`src/rtl/xm_isa_pkg.sv`:
```
// rtl/xm_isa_pkg.sv - shared MOV-group ISA definitions for the immediate encoder/decoder
//
// Purpose: instruction field layout, MOV-group type encoding and encoder FSM
//          state type. The immediate decoder imports this same package, so
//          field positions must only ever change here.
// Ports:   none (package)
// Word layout: {MOV_PREFIX[15:13], type[12:11], byte[10:3], dst[2:0]}

package xm_isa_pkg;

  localparam int WORD_W = 16;

  localparam logic [2:0] MOV_PREFIX = 3'b011;

  localparam int TYPE_H = 12;
  localparam int TYPE_L = 11;
  localparam int IMM_H  = 10;
  localparam int IMM_L  = 3;
  localparam int DST_H  = 2;
  localparam int DST_L  = 0;

  typedef enum logic [1:0] {
    MOVL  = 2'd0,
    MOVLZ = 2'd1,
    MOVLS = 2'd2,
    MOVH  = 2'd3
  } imm_type_e;

  typedef enum logic [1:0] {
    ST_IDLE   = 2'd0,
    ST_FIRST  = 2'd1,
    ST_SECOND = 2'd2
  } enc_state_e;

endpackage

```
`src/rtl/imm_word_pack.sv`:
```
// rtl/imm_word_pack.sv - combinational packer for one MOV-group instruction word
//
// Purpose: assembles {prefix, type, byte, dst} into a 16-bit instruction word.
// Ports:
//   imm_type  in   2  MOV-group type (MOVL/MOVLZ/MOVLS/MOVH)
//   imm_byte  in   8  immediate byte
//   dst       in   3  destination register
//   word      out 16  packed instruction word

module imm_word_pack
  import xm_isa_pkg::*;
(
  input  imm_type_e          imm_type,
  input  logic [7:0]         imm_byte,
  input  logic [DST_H:DST_L] dst,
  output logic [WORD_W-1:0]  word
);

  always_comb begin
    word                  = '0;
    word[15:13]           = MOV_PREFIX;
    word[TYPE_H:TYPE_L]   = imm_type;
    word[IMM_H:IMM_L]     = imm_byte;
    word[DST_H:DST_L]     = dst;
  end

endmodule

```
`src/rtl/immediate_encoder.sv`:
```
// rtl/immediate_encoder.sv - encodes a 16-bit constant into the shortest MOV-group load sequence
//
// Purpose: accepts {constant, destination} requests and emits one or two
//          registered instruction words for the debug/boot injection path.
// Optional feature: IMM_ENC_SHORT_EN
//   defined   - constants with hi byte 0x00 / 0xFF use a single MOVLZ / MOVLS word
//   undefined - every constant emits MOVLZ lo, MOVH hi (fixed two-word sequences)
// Ports:
//   clk_i        in   1         clock
//   rstn_i       in   1         synchronous active-low reset
//   flush_i      in   1         synchronous abort of any sequence in progress
//   immVal_i     in   WORD      constant to encode
//   dstReg_i     in   REG_BITS  destination register
//   reqValid_i   in   1         request valid
//   reqReady_o   out  1         request accepted when reqValid_i & reqReady_o
//   instWord_o   out  WORD      emitted instruction word
//   instValid_o  out  1         instWord_o valid
//   instReady_i  in   1         consumer accepts the word
//   instLast_o   out  1         final word of the sequence
//   seqLen_o     out  2         word count of current sequence, 0 when idle

module immediate_encoder
  import xm_isa_pkg::*;
#(
  parameter int WORD     = 16,  // only 16 is supported
  parameter int REG_BITS = 3
) (
  input  logic                clk_i,
  input  logic                rstn_i,
  input  logic                flush_i,
  input  logic [WORD-1:0]     immVal_i,
  input  logic [REG_BITS-1:0] dstReg_i,
  input  logic                reqValid_i,
  output logic                reqReady_o,
  output logic [WORD-1:0]     instWord_o,
  output logic                instValid_o,
  input  logic                instReady_i,
  output logic                instLast_o,
  output logic [1:0]          seqLen_o
);

  enc_state_e          state_q, state_d;
  logic [WORD-1:0]     word_q, word_d;
  logic                last_q, last_d;
  logic [1:0]          len_q, len_d;
  logic [7:0]          hi_q, hi_d;
  logic [REG_BITS-1:0] dst_q, dst_d;

  logic                accept;
  logic                use_second;
  imm_type_e           first_type;
  logic [1:0]          first_len;
  imm_type_e           pack_type;
  logic [7:0]          pack_byte;
  logic [REG_BITS-1:0] pack_dst;
  logic [WORD-1:0]     pack_word;

  assign instValid_o = (state_q != ST_IDLE);
  assign instWord_o  = word_q;
  assign instLast_o  = last_q;
  assign seqLen_o    = len_q;

  // Ready also opens during the final-word handshake so a new sequence can
  // follow with no bubble. Reset and flush both close it.
  assign reqReady_o = rstn_i & ~flush_i &
                      ((state_q == ST_IDLE) | (instValid_o & instLast_o & instReady_i));
  assign accept     = reqValid_i & reqReady_o;

  // Classify the incoming constant into the first word type and sequence length.
  always_comb begin
    first_type = MOVLZ;
    first_len  = 2'd2;
`ifdef IMM_ENC_SHORT_EN
    if (immVal_i[15:8] == 8'h00) begin
      first_type = MOVLZ;
      first_len  = 2'd1;
    end else if (immVal_i[15:8] == 8'hFF) begin
      first_type = MOVLS;
      first_len  = 2'd1;
    end
`endif
  end

  // A single packer serves both words. The MOVH word is only ever needed while
  // leaving FIRST of a two-word sequence; no request can be accepted then
  // because the first word is not last, so the mux never has a conflict.
  assign use_second = (state_q == ST_FIRST) && (len_q == 2'd2);
  assign pack_type  = use_second ? MOVH : first_type;
  assign pack_byte  = use_second ? hi_q : immVal_i[7:0];
  assign pack_dst   = use_second ? dst_q : dstReg_i;

  imm_word_pack u_pack (
    .imm_type (pack_type),
    .imm_byte (pack_byte),
    .dst      (pack_dst),
    .word     (pack_word)
  );

  always_comb begin
    state_d = state_q;
    word_d  = word_q;
    last_d  = last_q;
    len_d   = len_q;
    hi_d    = hi_q;
    dst_d   = dst_q;

    case (state_q)
      ST_IDLE: begin
      end
      ST_FIRST: begin
        if (instReady_i) begin
          if (len_q == 2'd2) begin
            state_d = ST_SECOND;
            word_d  = pack_word;
            last_d  = 1'b1;
          end else begin
            state_d = ST_IDLE;
            word_d  = '0;
            last_d  = 1'b0;
            len_d   = 2'd0;
          end
        end
      end
      ST_SECOND: begin
        if (instReady_i) begin
          state_d = ST_IDLE;
          word_d  = '0;
          last_d  = 1'b0;
          len_d   = 2'd0;
        end
      end
      default: begin
        state_d = ST_IDLE;
        word_d  = '0;
        last_d  = 1'b0;
        len_d   = 2'd0;
      end
    endcase

    // Acceptance overrides the drain-to-idle above (back-to-back re-entry).
    if (accept) begin
      state_d = ST_FIRST;
      word_d  = pack_word;
      last_d  = (first_len == 2'd1);
      len_d   = first_len;
      hi_d    = immVal_i[15:8];
      dst_d   = dstReg_i;
    end

    if (flush_i) begin
      state_d = ST_IDLE;
      word_d  = '0;
      last_d  = 1'b0;
      len_d   = 2'd0;
    end
  end

  always_ff @(posedge clk_i) begin
    if (!rstn_i) begin
      state_q <= ST_IDLE;
      word_q  <= '0;
      last_q  <= 1'b0;
      len_q   <= 2'd0;
      hi_q    <= 8'h00;
      dst_q   <= '0;
    end else begin
      state_q <= state_d;
      word_q  <= word_d;
      last_q  <= last_d;
      len_q   <= len_d;
      hi_q    <= hi_d;
      dst_q   <= dst_d;
    end
  end

endmodule

```
`config.mk`:
```
export PLATFORM = asap7
export DESIGN_NAME = immediate_encoder
export DESIGN_NICKNAME = d
export VERILOG_FILES = /design/src/rtl/xm_isa_pkg.sv /design/src/rtl/imm_word_pack.sv /design/src/rtl/immediate_encoder.sv
export SDC_FILE = /design/constraint.sdc
export NUM_CORES = 1
export LEC_CHECK = 0
export BUFFER_PORTS_ARGS = -buffer_cell BUFx2_ASAP7_75t_R
export CELL_PAD_IN_SITES_DETAIL_PLACEMENT = 2
export CELL_PAD_IN_SITES_GLOBAL_PLACEMENT = 2
export CORE_ASPECT_RATIO = 1.75
export CORE_MARGIN = 1.5
export CORE_UTILIZATION = 32
export CORNER = TC
export CTS_CLUSTER_DIAMETER = 8
export DETAILED_ROUTE_END_ITERATION = 10
export GPL_ROUTABILITY_DRIVEN = 0
export PLACE_DENSITY = 0.92
export SLEW_MARGIN = 5
export SYNTH_ARGS = -nofsm -noshare
export SYNTH_HDL_FRONTEND = slang
export SYNTH_HIERARCHICAL = 1
export SYNTH_MINIMUM_KEEP_SIZE = 0
export SYNTH_SLANG_ARGS = --single-unit
```
`constraint.sdc`:
```
# times in ps, capacitances in fF
create_clock -name clk_i -period 349 [get_ports clk_i]
set_clock_uncertainty 20 [all_clocks]
set_input_delay 52.35 -clock clk_i [delete_from_list [all_inputs] [get_ports clk_i]]
set_output_delay 52.35 -clock clk_i [all_outputs]
set_load 5 [all_outputs]
```
==> results of run 1 <==
==> cells by family after synthesis <==
kind of cell / count (synthesis) / share of synthesized area (%)
DFF: 30 / 41.29
and+or+nand+nor: 24 / 10.25
AOI/OAI and AO/OA: 58 / 30.21
other: 4 / 0.8259
buffers and inverters: 60 / 17.41
==> layout by cell type (no fill, tap or decap), types with 2 or more instances in the layout <==
master and n:
BUFx2 49, INVx1 32, DFFHQNx1 30, AO21x1 24
AND2x2 16, OA211x2 12, AO22x2 10, AO22x1 7
AND3x1 3, OA21x2 3, TIEHIx1 3, NAND2x1 2
TIELOx1 2
==> critical path: stages (launching register included) <==
cell      delay, ps
DFFHQNx1         81
AND2x4           33
AO21x2           42
AND2x2           30
BUFx2            27
==> state kept, by name, summed over array words and instances (netlist names) <==
register    count
instWord_o     16
hi_q            8
dst_q           3
instLast_o      1
seqLen_o        1
state_q         1
==> power by group through the flow <==
stage	Clock, mW	Combinational, mW	Sequential (mW)
after CTS	0.0697	0.0281	0.107
after global routing	0.0734	0.0294	0.107
after global placement	0	0.0277	0.111
after detailed placement	0	0.0280	0.111
final	0.0690	0.0277	0.107
after floorplan	0	0.0228	0.111
==> worst max-delay path by stage <==
stage,slack (ps),end,startpoint,cells past startpoint
6_report,12,reqReady_o,instLast_o$_SDFFE_PP0P_,4
5_1_grt,1,reqReady_o,instLast_o$_SDFFE_PP0P_,4
4_1_cts,11,reqReady_o,instLast_o$_SDFFE_PP0P_,4
3_5_place_dp,67,dst_q[1]$_SDFFE_PN0P_,instLast_o$_SDFFE_PP0P_,4
3_3_place_gp,72,hi_q[6]$_SDFFE_PN0P_,instLast_o$_SDFFE_PP0P_,4
2_1_floorplan,81,instWord_o[3]$_SDFFE_PP0P_,instLast_o$_SDFFE_PP0P_,9
==> layout make-up <==
cell class | instances | area (µm²) | area share (%)
tie cells | 5 | 0.2187 | 0.8636
clock buffers | 8 | 0.7582 | 2.994
inverters | 34 | 1.531 | 6.045
well taps | 78 | 2.274 | 8.981
repair buffers | 44 | 3.222 | 12.72
flip-flops and latches | 30 | 8.748 | 34.54
multi-input cells | 82 | 8.573 | 33.85
==> routing by layer <==
layer  GRT usage (%)  vias to the layer above  part of all wire, %
M1                 -                      605                    -
M2             7.734                      741                   37
M3             9.201                       58                   50
M4             1.550                       30                  5.8
M5             2.912                        0                  7.2
M6                 0                        0                    0
M7                 0                        -                    0
==> impl_metrics.ini, run 1 <==
[route]
wl_per_cell_um = 1.527
vias = 1434
dr_wl_m3_um = 215
first_pass_iters = 2
m4_length_um = 25
drtIter0Drc = 27
wirelength_um = 429
detail-route-antenna-nets = 0
drc = 0
wl_m2_um = 158
vias_per_cell = 5.103

[power]
leakage_nw = 22.34
p_total_mw = 0.2037
swShare_pct = 24.46
switchingPower_mw = 0.04983
pwr-share-clk_pct = 33.9
intPower_mw = 0.1538
seqPwrFrac_pct = 52.5
ir_worst_vdd_v = 0.001211
power.density_nw_per_um2 = 8043
p_comb_share_pct = 13.6

[worst_setup_path]
reg2reg_depth = 4
startpoint_type = flip-flop
timing.rr.start = instLast_o$_SDFFE_PP0P_
r2r_slack_ps = 68
path_max_fanout = 15
cp-end-kind = primary output
arrival_ps = 264
criticalPathCategory = flip-flop to primary output
crit_required_ps = 277
rr_endpoint = dst_q[2]$_SDFFE_PN0P_

[die]
io_pins = 45
fp.dieH_um = 13.76
chipWidth_um = 9.150
rows = 39
core_um2 = 64.25
die-area_um2 = 125.9
start_util_pct = 32.97

[sta]
fin_hold_ws_ps = 9.909
final-setup-viol-count = 0
hold_viol = 0
fin_tns_setup_ps = 0
min_period_ps = 336.8
fmax_mhz = 2969
fin_ws_ps = 12.24
worst_pin_slew_ps = 90.15
period_share_pct = 96.49
finalMaxSlewViolations = 0
rsz0062_at_grt = no
slew_headroom_pct = 71.83

[cells_and_area]
final_nets = 226
drive_gt1_share_pct = 47.78
final_util_pct = 39.41
antenna_cells = 0
fin_cells = 281
nFillCells = 415
area_growth_pct = 19.54
final_cell_area_um2 = 25.33

[synth]
synth_top_area_cell = DFFHQNx1
yosysWarnings = 33
syn_area_um2 = 21.19
async_flop_share_pct = 0
syn_area_per_cell_um2 = 0.1204
synthFlopType = DFFHQNx1
synth-seq-cells = 30
synth.distinct_cells = 22
yosysSeqAreaShare_pct = 41.29
netlist_instances = 176
synth.most_common_cell = INVx1
synth_commonest_cells = INVx1, DFFHQNx1, AO21x1
synth.top_cell.area_share_pct = 41.29
synth_area_leaders = DFFHQNx1, AO21x1, AO22x2

[place]
placedCellCount = 273
place_ws_ps = 67.19
placed_area_um2 = 24.57
io_buffers = 43
dp_hpwl_um = 361.9

[min_path]
holdPathEnd = hi_q[5]$_SDFFE_PN0P_
hold_class = primary input to flip-flop
hp-start = immVal_i[13]
hold_depth = 2

[clock_network]
cts_tree = built
post-cts-setup-buffers = 0
cts_buffers = 5
ctsResizeCount = 0
ctsRootBufferMaster = BUFx2
clk_latency_ps = 50
cts_sinks = 30
cts_hold_buf = 0
clk_pin_slew_ps = 29
clock_path_buffers = 2
h-tree-depth = 2

[job]
drv_cap = 0

[global_routing]
grt_max_degree = 17
grt-ovfl-total = 0
grt_use_total_pct = 4.380
grt_pass1_vias = 1577
grt_pass1_wl_um = 717

[status]
run_status = finished clean
Power figures use the tool's default switching activity.
==> run 2, diff against run 1 <==
--- a/config.mk
+++ b/config.mk
@@ -10,12 +10,14 @@
 export CELL_PAD_IN_SITES_GLOBAL_PLACEMENT = 2
 export CORE_ASPECT_RATIO = 1.75
 export CORE_MARGIN = 1.5
-export CORE_UTILIZATION = 32
+export CORE_UTILIZATION = 33
 export CORNER = TC
+export CTS_BUF_LIST = BUFx8_ASAP7_75t_R
 export CTS_CLUSTER_DIAMETER = 8
 export DETAILED_ROUTE_END_ITERATION = 10
 export GPL_ROUTABILITY_DRIVEN = 0
-export PLACE_DENSITY = 0.92
+export GPL_TIMING_DRIVEN = 1
+export PLACE_DENSITY = 0.94
 export SLEW_MARGIN = 5
 export SYNTH_ARGS = -nofsm -noshare
 export SYNTH_HDL_FRONTEND = slang
==> impl_metrics.ini, run 2 (same netlist as run 1, synthesis figures left out) <==
[worst_setup_path]
crit_slowest_cell = DFFHQNx1
cp-end-kind = primary output
path_max_fanout = 15
r2r_slack_ps = 72
slowest_delay_ps = 77
reg2reg_depth = 4
timing.rr.start = instLast_o$_SDFFE_PP0P_
crit_cells = 4
cp_cell_sequence = AND2x4 -> AO21x2 -> AND2x2 -> BUFx2
criticalPathCategory = flip-flop to primary output
arrival_ps = 256
rr_endpoint = hi_q[6]$_SDFFE_PN0P_
startpoint_type = flip-flop
cp_top_family = flip-flops
worst-path-buf-inv = 1
crit_required_ps = 277

[sta]
min_period_ps = 328.7
fmax_mhz = 3042
period_share_pct = 94.19
finalMaxSlewViolations = 0
hold_viol = 0
rsz0062_at_grt = no
fin_tns_setup_ps = 0
slew_headroom_pct = 71.70
final-setup-viol-count = 0
worst_pin_slew_ps = 90.57

[power]
leakage_nw = 23.08
p_total_mw = 0.2340
power.density_nw_per_um2 = 9102
ir_worst_vdd_v = 0.002139

[route]
wirelength_um = 432
drc = 0
first_pass_iters = 3
detail-route-antenna-nets = 0
drtIter0Drc = 39
vias_per_cell = 5.075
vias = 1416
wl_per_cell_um = 1.548

[cells_and_area]
nFillCells = 413
fin_cells = 279
antenna_cells = 0
final_cell_area_um2 = 25.70
seqCellArea_um2 = 8.748
drive_gt1_share_pct = 47.78
most-common-layout-cells = BUFx2, INVx1, DFFHQNx1
multiInputGateArea_um2 = 8.573
largest_reg_flops = 16
area_growth_pct = 21.33
final_util_pct = 41.80
final_common_cell = BUFx2
final_nets = 226

[clock_network]
clk_latency_ps = 46
cts_tree = built
cts_hold_buf = 0
h-tree-depth = 2
cts_sinks = 30
cts_buffers = 5
ctsRootBufferMaster = BUFx8
clock_path_buffers = 2
ctsResizeCount = 0
post-cts-setup-buffers = 0
clk_pin_slew_ps = 14

[status]
run_status = finished clean

[place]
placedCellCount = 271
io_buffers = 43
dp_hpwl_um = 357.9
placed_area_um2 = 24.51

[die]
rows = 38
fp.dieH_um = 13.60
core_um2 = 61.50
chipWidth_um = 9.056
io_pins = 45
start_util_pct = 34.45
die-area_um2 = 123.1

[min_path]
hold_depth = 2
hp-start = immVal_i[10]
hold_class = primary input to flip-flop
holdPathEnd = hi_q[2]$_SDFFE_PN0P_

[global_routing]
grt_pass1_wl_um = 709
grt_max_degree = 17
grt_use_total_pct = 4.680
grt-ovfl-total = 0
grt_pass1_vias = 1520

[job]
drv_cap = 0
==> run 2: changes by cell type in the layout (fill, tap and decap cells not counted) <==
cell    delta
BUFx2      -6
BUFx10     -1
BUFx8      +6
BUFx4f     -1
INVx2      +1
INVx4      +1
==> run 2: stage by stage <==
stage | hold slack, ps | setup slack [ps]
global route | 16.74 | 13.56
detailed placement | 45.92 | 67.81
finish | 17.99 | 20.27
CTS | 17.73 | 18.82
floorplan | 51.75 | 81.18
global placement | 46.12 | 71.46
==> run 2: area by class of cell <==
cell class,instances,share of cell area [%]
well taps,76,8.622
tie cells,5,0.8508
repair buffers,44,12.54
multi-input cells,82,33.35
clock buffers,6,4.084
inverters,34,5.956
flip-flops and latches,30,34.03
clock inverters,2,0.5672
==> run 2: worst max-delay path by stage <==
stage | from | end | slack [ps]
after floorplan | instLast_o$_SDFFE_PP0P_ | instWord_o[3]$_SDFFE_PP0P_ | 81
after global placement | instLast_o$_SDFFE_PP0P_ | hi_q[6]$_SDFFE_PN0P_ | 71
after detailed placement | instLast_o$_SDFFE_PP0P_ | hi_q[6]$_SDFFE_PN0P_ | 68
after CTS | instLast_o$_SDFFE_PP0P_ | reqReady_o | 19
after global routing | instLast_o$_SDFFE_PP0P_ | reqReady_o | 14
final | instLast_o$_SDFFE_PP0P_ | reqReady_o | 20
==> run 2: where the power goes <==
group          internal (mW)  leakage [nW]  switching [mW]
clock                 0.0602          1.59          0.0375
sequential             0.107          6.66         0.00116
combinational         0.0136          14.8          0.0143
total                  0.181          23.1          0.0529
==> run 2: layer usage <==
layer  track usage (%)  wire length, µm  up-vias
M6                   0                0        0
M1                   -                -      605
M4               2.029               33       29
M5               2.386               27        0
M2               7.683              146      721
M7                   0                0        -
M3               10.56              224       61
==> run 3, diff against run 2 <==
--- a/config.mk
+++ b/config.mk
@@ -9,7 +9,7 @@
 export CELL_PAD_IN_SITES_DETAIL_PLACEMENT = 2
 export CELL_PAD_IN_SITES_GLOBAL_PLACEMENT = 2
 export CORE_ASPECT_RATIO = 1.75
-export CORE_MARGIN = 1.5
+export CORE_MARGIN = 1
 export CORE_UTILIZATION = 33
 export CORNER = TC
 export CTS_BUF_LIST = BUFx8_ASAP7_75t_R
==> impl_metrics.ini, run 3 (same netlist as run 1, synthesis figures left out) <==
[status]
run_status = finished clean

[global_routing]
grt_use_total_pct = 5.355
grt_pass1_wl_um = 689
grt_max_degree = 17
grt_pass1_vias = 1549
grt-ovfl-total = 0

[route]
drtIter0Drc = 19
first_pass_iters = 2
detail-route-antenna-nets = 0
vias = 1399
wl_per_cell_um = 1.444
vias_per_cell = 5.014
wirelength_um = 403
drc = 0

[die]
die-area_um2 = 101.5
chipWidth_um = 8.056
start_util_pct = 34.45
rows = 38
io_pins = 45
fp.dieH_um = 12.60
core_um2 = 61.50

[clock_network]
post-cts-setup-buffers = 0
clock_path_buffers = 2
clk_latency_ps = 46
cts_buffers = 5
cts_tree = built
ctsResizeCount = 0
cts_hold_buf = 0
ctsRootBufferMaster = BUFx8
h-tree-depth = 2
cts_sinks = 30
clk_pin_slew_ps = 14

[sta]
worst_pin_slew_ps = 86.07
finalMaxSlewViolations = 0
period_share_pct = 93.40
final-setup-viol-count = 0
fin_tns_setup_ps = 0
fmax_mhz = 3068
slew_headroom_pct = 73.10
min_period_ps = 326.0
rsz0062_at_grt = no
hold_viol = 0

[power]
leakage_nw = 23.08
power.density_nw_per_um2 = 9101
ir_worst_vdd_v = 0.001992

[place]
placed_area_um2 = 24.51
dp_hpwl_um = 336.4
io_buffers = 43

[worst_setup_path]
startpoint_type = flip-flop
path_max_fanout = 15
reg2reg_depth = 4
arrival_ps = 254
crit_required_ps = 277
criticalPathCategory = flip-flop to primary output
cp-end-kind = primary output

[cells_and_area]
final_cell_area_um2 = 25.70
antenna_cells = 0
area_growth_pct = 21.33
largest_reg_flops = 16
drive_gt1_share_pct = 47.78
final_common_cell = BUFx2
most-common-layout-cells = BUFx2, INVx1, DFFHQNx1
final_nets = 226

[min_path]
hold_class = primary input to flip-flop
hold_depth = 2

[job]
drv_cap = 0
## run 3: cell counts in the layout (fill, tap and decap cells not counted)
No cell type changed its count.
## run 3: through the flow
step	power, mW	setup slack [ps]	hold WS [ps]	instances	util, %
after CTS	0.2358	20.80	17.69	279	41.80
after floorplan	0.1340	81.18	51.75	177	-
after global placement	0.1389	72.55	46.09	271	39.85
after global routing	0.2403	15.28	17.00	279	41.80
after detailed placement	0.1393	70.20	46.08	271	39.85
final	0.2339	23.02	18.11	279	41.80
## run 3: area by class of cell
type | instances | area (µm²)
Sequential cell | 30 | 8.748
Tie cell | 5 | 0.2187
Timing Repair Buffer | 44 | 3.222
Tap cell | 76 | 2.216
Clock buffer | 6 | 1.050
Fill cell | 415 | 35.79
Clock inverter | 2 | 0.1458
Multi-Input combinational cell | 82 | 8.573
Inverter | 34 | 1.531
## run 3: worst max-delay path, stage by stage, from the launching register on
cell and delay (ps):
DFFHQNx1 76, AND2x4 33, AO21x2 42, AND2x2 30, BUFx2 26
## run 3: final timing paths
path	startpoint	to	slack [ps]
max reg2reg	instLast_o$_SDFFE_PP0P_	dst_q[1]$_SDFFE_PN0P_	77
min reg2reg	instWord_o[2]$_SDFFE_PP0P_	instWord_o[2]$_SDFFE_PP0P_	47
min	immVal_i[11]	hi_q[3]$_SDFFE_PN0P_	18
max	instLast_o$_SDFFE_PP0P_	reqReady_o	23
## run 3: power breakdown
group,internal (mW),switching (mW)
clock network,0.0602,0.0377
logic,0.0136,0.0140
registers,0.107,0.00122
total,0.181,0.0529
## run 3: metal layers
layer / global-route usage, % / up-vias / routed length (µm)
M3: 11.56 / 54 / 212
M5: 2.911 / 0 / 24
M7: 0 / - / 0
M4: 1.969 / 26 / 23
M1: - / 605 / -
M2: 9.659 / 714 / 142
M6: 0 / 0 / 0
